==> config.mk <==
export PLATFORM = asap7
export DESIGN_NAME = kyber_bus_master
export DESIGN_NICKNAME = d
export VERILOG_FILES = /design/src/rtl/kyber_bus_pkg.sv /design/src/rtl/kyber_rsp_fifo.sv /design/src/rtl/kyber_bus_master.sv
export SDC_FILE = /design/constraint.sdc
export NUM_CORES = 1
export LEC_CHECK = 0
export BUFFER_PORTS_ARGS = -buffer_cell BUFx2_ASAP7_75t_R
export CAP_MARGIN = 20
export CORE_MARGIN = 2
export CORE_UTILIZATION = 55
export CORNER = BC
export CTS_CLUSTER_DIAMETER = 10
export DETAILED_ROUTE_END_ITERATION = 6
export PLACE_DENSITY_LB_ADDON = 0.05
export SLEW_MARGIN = 20
export SYNTH_ARGS = -nofsm -noshare
export SYNTH_HDL_FRONTEND = slang
export SYNTH_SLANG_ARGS = --single-unit
export TNS_END_PERCENT = 100
==> constraint.sdc <==
# times in ps, capacitances in fF
create_clock -name clk -period 290 [get_ports clk]
set_input_delay 29 -clock clk [delete_from_list [all_inputs] [get_ports clk]]
set_output_delay 29 -clock clk [all_outputs]
set_load 0.5 [all_outputs]
==> src/rtl/kyber_bus_pkg.sv <==
// Shared types and register map for the Kyber accelerator bus initiator.
package kyber_bus_pkg;

  typedef enum logic [1:0] {
    OP_WRITE = 2'd0,
    OP_READ  = 2'd1,
    OP_POLL  = 2'd2,
    OP_RSVD  = 2'd3
  } bus_op_e;

  typedef enum logic [2:0] {
    ST_IDLE  = 3'd0,
    ST_ISSUE = 3'd1,
    ST_GAP   = 3'd2,
    ST_CHECK = 3'd3,
    ST_RESP  = 3'd4
  } master_state_e;

  typedef struct packed {
    logic        err;
    logic [31:0] data;
  } rsp_entry_t;

  localparam int unsigned RSP_W = 33;

  localparam logic [31:0] ADDR_STATUS = 32'h0000_0000;
  localparam logic [31:0] ADDR_CTRL   = 32'h0000_0004;
  localparam logic [31:0] ADDR_RATE   = 32'h0000_0010;
  localparam logic [31:0] ADDR_DATA   = 32'h0000_0014;
  localparam logic [31:0] ADDR_CMD    = 32'h0000_0020;
  localparam logic [31:0] MEM_BASE    = 32'h0000_1000;

endpackage

==> src/rtl/kyber_rsp_fifo.sv <==
// Show-ahead synchronous response FIFO; DEPTH must be a power of two.
module kyber_rsp_fifo #(
  parameter int unsigned WIDTH = 33,
  parameter int unsigned DEPTH = 4
) (
  input  logic             clk,
  input  logic             rst_n,
  input  logic             push,
  input  logic [WIDTH-1:0] wdata,
  input  logic             pop,
  output logic [WIDTH-1:0] rdata,
  output logic             full,
  output logic             empty
);

  localparam int unsigned PTR_W = (DEPTH > 1) ? $clog2(DEPTH) : 1;
  localparam int unsigned CNT_W = $clog2(DEPTH + 1);

  logic [WIDTH-1:0] mem [DEPTH];
  logic [PTR_W-1:0] wr_ptr, rd_ptr;
  logic [CNT_W-1:0] count;
  logic             do_push, do_pop;

  assign full    = (count == CNT_W'(DEPTH));
  assign empty   = (count == '0);
  assign do_push = push && !full;
  assign do_pop  = pop && !empty;
  assign rdata   = mem[rd_ptr];

  always_ff @(posedge clk or negedge rst_n) begin
    if (!rst_n) begin
      wr_ptr <= '0;
      rd_ptr <= '0;
      count  <= '0;
    end else begin
      if (do_push) wr_ptr <= wr_ptr + PTR_W'(1);
      if (do_pop)  rd_ptr <= rd_ptr + PTR_W'(1);
      case ({do_push, do_pop})
        2'b10:   count <= count + CNT_W'(1);
        2'b01:   count <= count - CNT_W'(1);
        default: count <= count;
      endcase
    end
  end

  // Storage needs no reset; validity is tracked by count.
  always_ff @(posedge clk) begin
    if (do_push) mem[wr_ptr] <= wdata;
  end

endmodule

==> src/rtl/kyber_bus_master.sv <==
// Command-driven bus initiator: one bus transaction sequence and one queued
// response per WRITE/READ/POLL command.
module kyber_bus_master
  import kyber_bus_pkg::*;
#(
  parameter int unsigned TIMEOUT_CYCLES = 1024,
  parameter int unsigned POLL_MAX       = 4096,
  parameter int unsigned RSP_DEPTH      = 4
) (
  input  logic        clk,
  input  logic        rst_n,
  input  logic        cmd_valid,
  output logic        cmd_ready,
  input  logic [1:0]  cmd_op,
  input  logic [31:0] cmd_addr,
  input  logic [31:0] cmd_data,
  input  logic [31:0] cmd_mask,
  output logic        rsp_valid,
  input  logic        rsp_ready,
  output logic [31:0] rsp_data,
  output logic        rsp_err,
  output logic        busy,
  output logic        bus_enable,
  output logic        bus_write,
  output logic [31:0] bus_addr,
  output logic [31:0] bus_wdata,
  input  logic [31:0] bus_rdata,
  input  logic        bus_ready
);

  localparam int unsigned WD_W = $clog2(TIMEOUT_CYCLES + 1);
  localparam int unsigned AT_W = $clog2(POLL_MAX + 1);

  master_state_e   state, state_n;
  bus_op_e         op_q, op_n;
  logic [31:0]     data_q, data_n, mask_q, mask_n;
  logic [31:0]     rdata_q, rdata_n, rsp_data_q, rsp_data_n;
  logic            err_q, err_n;
  logic [WD_W-1:0] wd_cnt, wd_n;
  logic [AT_W-1:0] attempts, att_n;
  logic            cmd_ready_n, en_n, wr_n;
  logic [31:0]     addr_n, wdata_n;
  logic            push, fifo_full, fifo_empty;
  rsp_entry_t      push_entry, head_entry;

  assign push_entry = '{err: err_q, data: rsp_data_q};
  assign rsp_data   = head_entry.data;
  assign rsp_err    = head_entry.err;
  assign rsp_valid  = !fifo_empty;
  assign busy       = (state != ST_IDLE) || !fifo_empty;

  // Next-state and next-output logic.
  always_comb begin
    state_n    = state;
    op_n       = op_q;
    data_n     = data_q;
    mask_n     = mask_q;
    rdata_n    = rdata_q;
    rsp_data_n = rsp_data_q;
    err_n      = err_q;
    wd_n       = wd_cnt;
    att_n      = attempts;
    en_n       = bus_enable;
    wr_n       = bus_write;
    addr_n     = bus_addr;
    wdata_n    = bus_wdata;
    push       = 1'b0;
    case (state)
      ST_IDLE: begin
        if (cmd_valid && cmd_ready) begin
          op_n       = bus_op_e'(cmd_op);
          addr_n     = cmd_addr;
          data_n     = cmd_data;
          mask_n     = cmd_mask;
          wdata_n    = cmd_data;
          rsp_data_n = '0;
          err_n      = 1'b0;
          if (bus_op_e'(cmd_op) == OP_RSVD) begin
            err_n   = 1'b1;
            att_n   = '0;
            state_n = ST_RESP;
          end else begin
            en_n    = 1'b1;
            wr_n    = (bus_op_e'(cmd_op) == OP_WRITE);
            wd_n    = '0;
            att_n   = AT_W'(1);
            state_n = ST_ISSUE;
          end
        end
      end
      ST_ISSUE: begin
        // Completion wins over a watchdog expiring on the same edge.
        if (bus_ready) begin
          rdata_n = bus_rdata;
          en_n    = 1'b0;
          wr_n    = 1'b0;
          state_n = ST_GAP;
        end else if (wd_cnt == WD_W'(TIMEOUT_CYCLES - 1)) begin
          wd_n    = WD_W'(TIMEOUT_CYCLES);
          en_n    = 1'b0;
          wr_n    = 1'b0;
          err_n   = 1'b1;
          state_n = ST_GAP;
        end else if (wd_cnt != WD_W'(TIMEOUT_CYCLES)) begin
          wd_n = wd_cnt + WD_W'(1);
        end
      end
      ST_GAP: begin
        if (err_q || op_q != OP_POLL) begin
          rsp_data_n = (err_q || op_q == OP_WRITE) ? 32'd0 : rdata_q;
          state_n    = ST_RESP;
        end else begin
          state_n = ST_CHECK;
        end
      end
      ST_CHECK: begin
        rsp_data_n = rdata_q;
        if ((rdata_q & mask_q) == (data_q & mask_q)) begin
          state_n = ST_RESP;
        end else if (attempts == AT_W'(POLL_MAX)) begin
          err_n   = 1'b1;
          state_n = ST_RESP;
        end else begin
          att_n   = attempts + AT_W'(1);
          en_n    = 1'b1;
          wr_n    = 1'b0;
          wd_n    = '0;
          state_n = ST_ISSUE;
        end
      end
      ST_RESP: begin
        if (!fifo_full) begin
          push    = 1'b1;
          state_n = ST_IDLE;
        end
      end
      default: begin
        en_n    = 1'b0;
        wr_n    = 1'b0;
        state_n = ST_IDLE;
      end
    endcase
    cmd_ready_n = (state_n == ST_IDLE);
  end

  always_ff @(posedge clk or negedge rst_n) begin
    if (!rst_n) begin
      state      <= ST_IDLE;
      op_q       <= OP_WRITE;
      data_q     <= '0;
      mask_q     <= '0;
      rdata_q    <= '0;
      rsp_data_q <= '0;
      err_q      <= 1'b0;
      wd_cnt     <= '0;
      attempts   <= '0;
      cmd_ready  <= 1'b0;
      bus_enable <= 1'b0;
      bus_write  <= 1'b0;
      bus_addr   <= '0;
      bus_wdata  <= '0;
    end else begin
      state      <= state_n;
      op_q       <= op_n;
      data_q     <= data_n;
      mask_q     <= mask_n;
      rdata_q    <= rdata_n;
      rsp_data_q <= rsp_data_n;
      err_q      <= err_n;
      wd_cnt     <= wd_n;
      attempts   <= att_n;
      cmd_ready  <= cmd_ready_n;
      bus_enable <= en_n;
      bus_write  <= wr_n;
      bus_addr   <= addr_n;
      bus_wdata  <= wdata_n;
    end
  end

  kyber_rsp_fifo #(
    .WIDTH (RSP_W),
    .DEPTH (RSP_DEPTH)
  ) u_rsp_fifo (
    .clk   (clk),
    .rst_n (rst_n),
    .push  (push),
    .wdata (push_entry),
    .pop   (rsp_ready),
    .rdata (head_entry),
    .full  (fifo_full),
    .empty (fifo_empty)
  );

endmodule

==> results of run 1 <==
## cell families (layout without fill, tap and decap cells)
family / Yosys count / count (layout) / synth area share
other: 1 / 200 / 0.000190
xor gates and xnor gates: 40 / 40 / 0.0278
DFF: 332 / 332 / 0.496
and+or+nand+nor: 484 / 484 / 0.188
buffers and inverters: 254 / 978 / 0.0632
AOI/OAI and AO/OA: 483 / 483 / 0.224
## power by group
group          total [mW]  internal [mW]  leakage [nW]  switching (mW)
Sequential           3.58           2.82          41.0           0.765
Combinational        4.51           2.47           111            2.04
Clock                1.44          0.807          8.07           0.637
Total                9.54           6.10           160            3.44
## registers in the layout (all words and copies together), names as in the netlist
signal	flops
attempts	13
bus_addr	32
bus_enable	1
bus_write	1
cmd_ready	1
data_q	32
err_q	1
mask_q	32
op_q	2
rdata_q	32
rsp_data_q	32
state	3
u_rsp_fifo.count	3
u_rsp_fifo.mem	132
u_rsp_fifo.rd_ptr	2
u_rsp_fifo.wr_ptr	2
wd_cnt	11
## synth_stat cells (2+ instances only)
cell and n:
NAND2x1_ASAP7_75t_R 54, OR3x1_ASAP7_75t_R 50, AO22x1_ASAP7_75t_R 2, AND3x1_ASAP7_75t_R 88, XNOR2x2_ASAP7_75t_R 34, AO32x1_ASAP7_75t_R 3, AO21x1_ASAP7_75t_R 184, AND2x2_ASAP7_75t_R 80
XOR2x2_ASAP7_75t_R 6, AND4x1_ASAP7_75t_R 7, AND5x1_ASAP7_75t_R 2, OR4x2_ASAP7_75t_R 3, NOR2x1_ASAP7_75t_R 142, OR4x1_ASAP7_75t_R 8, BUFx2_ASAP7_75t_R 109, AO21x2_ASAP7_75t_R 2
OA21x2_ASAP7_75t_R 13, AOI211x1_ASAP7_75t_R 2, OAI22x1_ASAP7_75t_R 13, INVx1_ASAP7_75t_R 142, NOR3x1_ASAP7_75t_R 3, OAI21x1_ASAP7_75t_R 73, AOI21x1_ASAP7_75t_R 141, OR2x2_ASAP7_75t_R 39
DFFASRHQNx1_ASAP7_75t_R 200, DFFHQNx1_ASAP7_75t_R 132, OA211x2_ASAP7_75t_R 42, BUFx6f_ASAP7_75t_R 2, AO221x1_ASAP7_75t_R 2, OA22x2_ASAP7_75t_R 4
## placed cells by master (no fill, tap or decap), types with 7 or more instances in the layout
| master | instances |
|---|---|
| OA21x2_ASAP7_75t_R | 13 |
| NAND2x1_ASAP7_75t_R | 54 |
| AOI21x1_ASAP7_75t_R | 141 |
| AND2x2_ASAP7_75t_R | 80 |
| OAI21x1_ASAP7_75t_R | 73 |
| TIEHIx1_ASAP7_75t_R | 200 |
| BUFx8_ASAP7_75t_R | 40 |
| BUFx6f_ASAP7_75t_R | 22 |
| AND3x1_ASAP7_75t_R | 87 |
| AO21x1_ASAP7_75t_R | 184 |
| DFFASRHQNx1_ASAP7_75t_R | 200 |
| DFFHQNx1_ASAP7_75t_R | 132 |
| BUFx4_ASAP7_75t_R | 7 |
| OR3x1_ASAP7_75t_R | 50 |
| BUFx2_ASAP7_75t_R | 725 |
| AND4x1_ASAP7_75t_R | 7 |
| XNOR2x2_ASAP7_75t_R | 34 |
| OR4x1_ASAP7_75t_R | 8 |
| INVx1_ASAP7_75t_R | 141 |
| OA211x2_ASAP7_75t_R | 42 |
| BUFx3_ASAP7_75t_R | 32 |
| OAI22x1_ASAP7_75t_R | 13 |
| OR2x2_ASAP7_75t_R | 39 |
| NOR2x1_ASAP7_75t_R | 142 |
## metrics by stage
| stage | worst slack (ps) | util | hold WS [ps] | cell area (µm²) | std cells |
|---|---|---|---|---|---|
| detailed placement | 25.0 | 0.624 | 35.8 | 258 | 2118 |
| CTS | 6.16 | 0.726 | -0.418 | 300 | 2628 |
| global placement | 29.2 | 0.624 | 35.5 | 258 | 2118 |
| floorplan | 30.8 | - | 12.1 | 239 | 1793 |
| finish | 19.7 | 0.733 | 3.89 | 303 | 2667 |
| global route | 8.92 | 0.733 | -1.51 | 303 | 2667 |
## per-layer routing
layer	vias to the layer above	track usage	part of all wire
M1	6898	-	-
M6	0	0	0.00016
M3	1615	0.247	0.49
M7	-	0	0
M2	10300	0.265	0.32
M5	2	0.0284	0.043
M4	234	0.0524	0.14
## critical path, cell delays in order (launching register included)
cell                     delay [ps]
DFFASRHQNx1_ASAP7_75t_R          68
AND3x1_ASAP7_75t_R               31
AND3x4_ASAP7_75t_R               38
BUFx6f_ASAP7_75t_R               32
NOR2x1_ASAP7_75t_R               17
AO21x1_ASAP7_75t_R               15
BUFx2_ASAP7_75t_R                14
## worst paths after layout
kind / startpoint / to / slack, ps / cells after the start
max reg2reg: state[1]$_DFF_PN0_ / bus_addr[9]$_DFFE_PN0P_ / 20 / 6
min: cmd_data[31] / data_q[31]$_DFFE_PN0P_ / 4 / 5
max: state[1]$_DFF_PN0_ / bus_addr[9]$_DFFE_PN0P_ / 20 / 6
max in group asynchronous: rst_n / mask_q[4]$_DFFE_PN0P_ / 192 / 5
min in group asynchronous: rst_n / mask_q[5]$_DFFE_PN0P_ / 13 / 5
min reg2reg: u_rsp_fifo.mem[1][19]$_DFFE_PP_ / u_rsp_fifo.mem[1][19]$_DFFE_PP_ / 36 / 1
## layout make-up
| class | count | area [µm²] |
|---|---|---|
| tie cells | 200 | 8.75 |
| well taps | 150 | 4.37 |
| flip-flops and latches | 332 | 114 |
| repair buffers | 767 | 58.0 |
| clock buffers | 66 | 9.51 |
| clock inverters | 3 | 0.248 |
| multi-input cells | 1007 | 102 |
| fillers | 1864 | 110 |
| inverters | 142 | 6.23 |
## timing repair
item	in CTS	in global routing
hold buffers	439	39
setup buffers	2	0
setup endpoints to repair	25	3
cloned	0	0
resized for setup	0	1
hold endpoints to repair	197	39
==> flow_summary.ini, run 1 <==
[run_status]
status = completed

[setup_path]
path_max_fanout = 42
worstPathRequired_ps = 349
cp.arrival_ps = 330
crit_type = register to register
worst_setup_end_kind = register
setup.worst_path.start_class = register

[sta]
timing.final.setup_violations = 0
unrepaired_setup_endpoints_after_global_routing = false
fin_tns_setup_ps = 0
achievable-frequency_mhz = 3700
worst_slew_pin_slew_ps = 198
finalCritPeriodShare = 0.932
final.setup_skew_ps = 6.50
timing_hold_violations_final = 0
fin_crit_period_ps = 270
max_slew_margin = 0.381
slew_limit_fails = 0

[synthesis]
post-synth-top-area-cell = DFFASRHQNx1_ASAP7_75t_R
synth_seq_cells = 332
synth_top_cells_by_area = DFFASRHQNx1_ASAP7_75t_R 33%, DFFHQNx1_ASAP7_75t_R 17%, AOI21x1_ASAP7_75t_R 7.1%, AO21x1_ASAP7_75t_R 7.0%, NOR2x1_ASAP7_75t_R 5.4%
synth_top_area_frac = 0.329
avgSynthCellArea_um2 = 0.145
syn_inst = 1594
ys_seq_area_frac = 0.496
yosys_synthesis_warning_count = 1
postSynth.asyncResetShare = 0.602
synth_top_flop_cell = DFFASRHQNx1_ASAP7_75t_R
netlist-cell-type-count = 42
syn_area_um2 = 230

[routing]
vias_per_cell = 7.14
routed_wirelength_um = 6390
drt_iter0_drc = 442
detailroute.via_count = 19000
routedWlPerCell_um = 2.39
drtPass1Iterations = 4
m3_wirelength_um = 3150
antenna_left = 0
route.detailed.drc = 0
detail_route.wirelength.m2_um = 2060
m4RoutedLength_um = 911

[layout]
num_antenna_cells = 0
final_layout_size_suffix_gt1_frac = 0.424
num-nets-final = 2624
layout-area-overhead-vs-synth_pct = 31.5

[cts]
clk_path_buf_depth = 3
cts_made_buffers = 39
cts_tree = done
htreeDepth = 2
root_buffer = BUFx4_ASAP7_75t_R
later_pin_clock_latency_in_the_skew_report_ps = 76
clk_pin_slew_ps = 16
cts_num_sinks = 332

[placed_design]
dp.final_hpwl_um = 3890
placement.io_buffers = 236
gp_congestion = 0.584

[flow_run]
max-cap-violations = 0

[floorplan]
total_die_area_um2 = 599
number_of_placement_rows = 75
floorplan.die.height_um = 24.5
design.core.area_um2 = 413
floorplan.initialDensity = 0.557
dieWidth_um = 24.5
io_pins = 237

[global_routing]
overflow = 0
grt_max_degree = 59
grt_pass1_wl_um = 9350
grt_usage = 0.121
first_global_vias = 17000

[power]
cellPowerDensity_mw_per_mm2 = 31500
irDropWorstVdd_mv = 9.25
leakage_power_summed_over_all_cells_nw = 160
power_mw = 9.54

[min_path]
hold_path.class = input port to register
Power figures use the tool's default switching activity.
==> inputs of run 2 (changes only) <==
--- a/config.mk
+++ b/config.mk
@@ -10,6 +10,7 @@
 export CORE_MARGIN = 2
 export CORE_UTILIZATION = 55
 export CORNER = BC
+export CTS_BUF_LIST = BUFx4_ASAP7_75t_R BUFx8_ASAP7_75t_R
 export CTS_CLUSTER_DIAMETER = 10
 export DETAILED_ROUTE_END_ITERATION = 6
 export PLACE_DENSITY_LB_ADDON = 0.05
==> run 2 against run 1 <==
  * Global-route usage decreased by 0.094 points
  * Die area unchanged
  * Via count fell by 1.2%
  * First-iteration DRC count increased by 22%
  * Power is 0.15% higher
  * Combinational power is essentially flat
  * Register-to-register slack is essentially flat
  * Design area fell by 0.26%
  * Critical path depth grew 1
  * Critical path type unchanged
  * Critical endpoint is now attempts[3]$_DFFE_PN0P_
==> flow_summary.ini, run 2 (same netlist as run 1, synthesis figures left out) <==
[placed_design]
placement.io_buffers = 236
dp_slack_ps = 25.0
gp_congestion = 0.584
dp.final_hpwl_um = 3890

[sta]
worst_slew_pin_slew_ps = 205
timing_hold_violations_final = 0
fin_tns_setup_ps = 0
timing.final.setup_violations = 0
smallest_setup_slack_after_layout_ps = 18.8
achievable-frequency_mhz = 3690
finalCritPeriodShare = 0.935
max_slew_margin = 0.360
unrepaired_setup_endpoints_after_global_routing = false
final.setup_skew_ps = 6.35
slew_limit_fails = 0
fin_crit_period_ps = 271

[power]
cellPowerDensity_mw_per_mm2 = 31600
seqPwrFrac = 0.375
power.share.clock = 0.154
leakage_power_summed_over_all_cells_nw = 159
irDropWorstVdd_mv = 9.33
netSwitchingFraction = 0.359
comb_power_share = 0.471
power.net_switching_mw = 3.43
p_int_mw = 6.12
power_mw = 9.55

[setup_path]
worst_path_dominant_cell_family = simple AND/OR/NAND/NOR gates
setup.worst_path.start_class = register
worstPathRequired_ps = 348
worstPathCellList = XNOR2x2 > OAI22x1 > OR4x1 > OR4x1 > OR4x1 > NAND2x1 > AO32x1
crit_buf_inv = 0
crit_type = register to register
path_depth = 7
path_max_fanout = 10
worst_setup_end_kind = register
worst-r2r-cell-count = 7
critPathSlowestCell = DFFASRHQNx1_ASAP7_75t_R
cp.arrival_ps = 329
max_stage_delay_on_crit_path_ps = 52
cell_seen_most_often_among_critical_path_stages = OR4x1_ASAP7_75t_R

[routing]
route.detailed.drc = 0
routedWlPerCell_um = 2.39
antenna_left = 0
routed_wirelength_um = 6330
drtPass1Iterations = 4
vias_per_cell = 7.09
detailroute.via_count = 18800
drt_iter0_drc = 540

[global_routing]
first_global_vias = 17000
overflow = 0
grt_max_degree = 59
grt_usage = 0.120
grt_pass1_wl_um = 9300

[cts]
later_pin_clock_latency_in_the_skew_report_ps = 76
cts_num_sinks = 332
clk_path_buf_depth = 3
cts_made_buffers = 39
clk_pin_slew_ps = 13
htreeDepth = 2
cts_tree = done
root_buffer = BUFx4_ASAP7_75t_R

[layout]
final_layout_size_suffix_gt1_frac = 0.420
finished_core_util = 0.731
largest-register = u_rsp_fifo.mem
layout-area-overhead-vs-synth_pct = 31.2
num-nets-final = 2610
n_fill_cell = 1876
largest_reg_flops = 132
final_cell_mix = 699 x BUFx2_ASAP7_75t_R, 200 x DFFASRHQNx1_ASAP7_75t_R, 200 x TIEHIx1_ASAP7_75t_R, 184 x AO21x1_ASAP7_75t_R, 143 x INVx1_ASAP7_75t_R
layout.cells.most_common = BUFx2_ASAP7_75t_R
num_antenna_cells = 0

[min_path]
whs_path_depth = 5
hold_path.class = input port to register

[floorplan]
total_die_area_um2 = 599
design.core.area_um2 = 413
floorplan.die.height_um = 24.5
number_of_placement_rows = 75
floorplan.initialDensity = 0.557
io_pins = 237
dieWidth_um = 24.5

[flow_run]
max-cap-violations = 0

[run_status]
status = completed
[run 2: final cells by class]
| class | instances | area, µm² | area share |
|---|---|---|---|
| inverters | 142 | 6.23 | 0.0206 |
| clock inverters | 7 | 0.452 | 0.00150 |
| tie cells | 200 | 8.75 | 0.0289 |
| multi-input cells | 1007 | 102 | 0.336 |
| repair buffers | 753 | 57.0 | 0.189 |
| flip-flops and latches | 332 | 114 | 0.378 |
| clock buffers | 62 | 9.54 | 0.0316 |
| well taps | 150 | 4.37 | 0.0145 |
[run 2: per-stage QoR]
stage               std cells  instance area [µm²]  hold WS (ps)
finish                   2653                  302          3.69
global route             2653                  302        -0.435
CTS                      2628                  300        -0.421
detailed placement       2118                  258          35.8
global placement         2118                  258          35.5
floorplan                1793                  239          12.1
[run 2: worst paths after layout]
check / start / to / slack, ps
worst max-delay path: rdata_q[16]$_DFFE_PN0P_ / attempts[3]$_DFFE_PN0P_ / 19
worst max register to register: rdata_q[16]$_DFFE_PN0P_ / attempts[3]$_DFFE_PN0P_ / 19
worst min register to register: u_rsp_fifo.mem[1][19]$_DFFE_PP_ / u_rsp_fifo.mem[1][19]$_DFFE_PP_ / 36
max in group asynchronous: rst_n / data_q[27]$_DFFE_PN0P_ / 191
min in group asynchronous: rst_n / rdata_q[14]$_DFFE_PN0P_ / 13
worst min-delay path: cmd_data[17] / data_q[17]$_DFFE_PN0P_ / 4
[run 2: worst register-to-register path: cells and delay by family, from the launching register on]
kind,cells,stage delay (ps)
and+or+nand+nor,4,137
DFF,1,52
AOI/OAI and AO/OA,2,39
xor gates and xnor gates,1,26
[run 2: timing repair]
item	in CTS	in global routing
setup buffers	2	0
gates resized for setup	0	1
hold endpoints to repair	197	25
hold buffers	439	25
endpoints found under the setup margin	25	3
[run 2: per-layer routing]
layer | up-vias | wire length, µm | track usage
M7 | - | 0 | 0
M3 | 1606 | 3100 | 0.242
M5 | 0 | 256 | 0.0281
M6 | 0 | 0 | 0
M4 | 214 | 908 | 0.0506
M1 | 6870 | - | -
M2 | 10100 | 2060 | 0.269
[run 2: power groups by stage]
stage / logic, mW / clock network (mW) / registers, mW
after floorplan: 3.13 / 0 / 3.48
final: 4.50 / 1.47 / 3.58
after CTS: 4.41 / 1.46 / 3.55
after global placement: 3.83 / 0 / 3.59
after global routing: 4.70 / 1.53 / 3.62
after detailed placement: 3.85 / 0 / 3.61
==> inputs of run 3 (changes only) <==
--- a/config.mk
+++ b/config.mk
@@ -7,6 +7,7 @@
 export LEC_CHECK = 0
 export BUFFER_PORTS_ARGS = -buffer_cell BUFx2_ASAP7_75t_R
 export CAP_MARGIN = 20
+export CORE_ASPECT_RATIO = 1.75
 export CORE_MARGIN = 2
 export CORE_UTILIZATION = 55
 export CORNER = BC
==> run 3 against run 2 <==
  * Die area increased by 1.1%
  * Maximum frequency decreased by 2.6%
  * Power decreased by 2.6%
  * Global-route usage decreased by 0.34 points
  * Sequential power about the same
  * Via count decreased by 5.2%
  * Sequential cell count unchanged
  * Wire length decreased by 4.5%
  * Final cell count decreased by 2.5%
  * Critical endpoint is now rsp_data[10]
==> flow_summary.ini, run 3 (same netlist as run 1, synthesis figures left out) <==
[placed_design]
dp.final_hpwl_um = 4060
gp_congestion = 0.614
placement.io_buffers = 236
dp_slack_ps = 26.0

[cts]
cts_made_buffers = 36
cts_tree = done
root_buffer = BUFx8_ASAP7_75t_R
cts_num_sinks = 332
later_pin_clock_latency_in_the_skew_report_ps = 64
cts.repair.resized = 0
htreeDepth = 2
clk_path_buf_depth = 3
clk_pin_slew_ps = 12

[routing]
detail_route.wirelength.m2_um = 1970
m3_wirelength_um = 3100
antenna_left = 0
detailroute.via_count = 17800
m4RoutedLength_um = 803
drtPass1Iterations = 4
routed_wirelength_um = 6050
vias_per_cell = 6.89
route.detailed.drc = 0
routedWlPerCell_um = 2.34
drt_iter0_drc = 439

[layout]
layout-area-overhead-vs-synth_pct = 28.1
num-nets-final = 2498
final_cell_mix = 592 x BUFx2_ASAP7_75t_R, 200 x DFFASRHQNx1_ASAP7_75t_R, 200 x TIEHIx1_ASAP7_75t_R, 184 x AO21x1_ASAP7_75t_R, 145 x INVx1_ASAP7_75t_R
layout.cells.most_common = BUFx2_ASAP7_75t_R
multiInputGateArea_um2 = 102
num_antenna_cells = 0
largest_reg_flops = 132
register_cell_area_after_layout_um2 = 114
largest-register = u_rsp_fifo.mem
final_layout_size_suffix_gt1_frac = 0.392
n_fill_cell = 1977

[setup_path]
worstPathRequired_ps = 261
max_stage_delay_on_crit_path_ps = 53
path_max_fanout = 19
crit_type = register to output port
setup.worst_path.start_class = register
worst_setup_end_kind = output port
cp.arrival_ps = 250
critPathSlowestCell = DFFASRHQNx1_ASAP7_75t_R
worstPathCellList = BUFx3 > INVx1 > BUFx3 > OAI21x1 > AO21x1 > BUFx2
cell_seen_most_often_among_critical_path_stages = BUFx3_ASAP7_75t_R

[power]
netSwitchingFraction = 0.359
cellPowerDensity_mw_per_mm2 = 31500
p_int_mw = 5.96
irDropWorstVdd_mv = 14.0
comb_power_share = 0.467
power.share.clock = 0.149
leakage_power_summed_over_all_cells_nw = 154
seqPwrFrac = 0.384
power.net_switching_mw = 3.34

[floorplan]
dieWidth_um = 19.5
number_of_placement_rows = 99
floorplan.initialDensity = 0.560
floorplan.die.height_um = 31.1
total_die_area_um2 = 605
io_pins = 237
design.core.area_um2 = 411

[min_path]
hold_path.class = input port to register

[global_routing]
overflow = 0
grt_usage = 0.117
grt_pass1_wl_um = 9230
first_global_vias = 16700
grt_max_degree = 88

[sta]
achievable-frequency_mhz = 3590
slew_limit_fails = 0
worst_slew_pin_slew_ps = 175
fin_tns_setup_ps = 0
max_slew_margin = 0.452
timing.final.setup_violations = 0
fin_worst_hold_slack_ps = 2.98
finalCritPeriodShare = 0.960
fin_crit_period_ps = 279
timing_hold_violations_final = 0
smallest_setup_slack_after_layout_ps = 11.5
unrepaired_setup_endpoints_after_global_routing = false
final.setup_skew_ps = 4.97

[flow_run]
max-cap-violations = 0

[run_status]
status = completed
[run 3: per-layer routing]
layer / track usage / share of wire / up-vias
M6: 0 / 0.00017 / 0
M3: 0.253 / 0.51 / 1270
M5: 0.0254 / 0.029 / 2
M4: 0.0492 / 0.13 / 154
M2: 0.241 / 0.33 / 9771
M1: - / - / 6644
M7: 0 / 0 / -
[run 3: path summary, 6_finish.rpt]
path / slack (ps) / from / cells after the start / end
max in group asynchronous: 191 / rst_n / 4 / data_q[4]$_DFFE_PN0P_
min in group asynchronous: 10 / rst_n / 3 / data_q[31]$_DFFE_PN0P_
setup reg to reg: 21 / data_q[7]$_DFFE_PN0P_ / 8 / bus_write$_DFFE_PN0P_
hold / removal: 3 / cmd_addr[26] / 4 / bus_addr[26]$_DFFE_PN0P_
setup / recovery: 11 / u_rsp_fifo.rd_ptr[0]$_DFFE_PN0P_ / 6 / rsp_data[10]
hold reg to reg: 35 / u_rsp_fifo.mem[1][13]$_DFFE_PP_ / 1 / u_rsp_fifo.mem[1][13]$_DFFE_PP_
[run 3: final cells by class]
type / count / share of cell area
flip-flops and latches: 332 / 0.387
multi-input cells: 1007 / 0.344
repair buffers: 644 / 0.166
clock buffers: 57 / 0.0298
tie cells: 200 / 0.0296
inverters: 142 / 0.0210
well taps: 198 / 0.0196
clock inverters: 8 / 0.00242
[run 3: critical path, delay by kind of cell, from the launching register on]
kind	cells	cell delay, ps
flops	1	53
buf+inv	4	87
compound gates	2	31
[run 3: stage by stage]
step | instance area (µm²) | power [mW] | std cells | utilization
2_1_floorplan | 239 | 6.60 | 1793 | -
3_3_place_gp | 259 | 7.42 | 2164 | 0.630
3_5_place_dp | 259 | 7.47 | 2164 | 0.630
4_1_cts | 295 | 9.22 | 2585 | 0.716
5_1_grt | 295 | 9.60 | 2588 | 0.718
6_report | 295 | 9.30 | 2588 | 0.718
[run 3: power groups by stage]
| stage | sequential [mW] | clock [mW] | combinational, mW |
|---|---|---|---|
| detailed placement | 3.60 | 0 | 3.87 |
| global route | 3.61 | 1.45 | 4.54 |
| floorplan | 3.48 | 0 | 3.13 |
| finish | 3.57 | 1.39 | 4.35 |
| CTS | 3.55 | 1.40 | 4.27 |
| global placement | 3.58 | 0 | 3.85 |
[run 3: repair_timing]
item                       CTS  global route
setup endpoints to repair    0            22
hold buffers               356             1
hold endpoints to repair   184             1
setup buffers                0             1
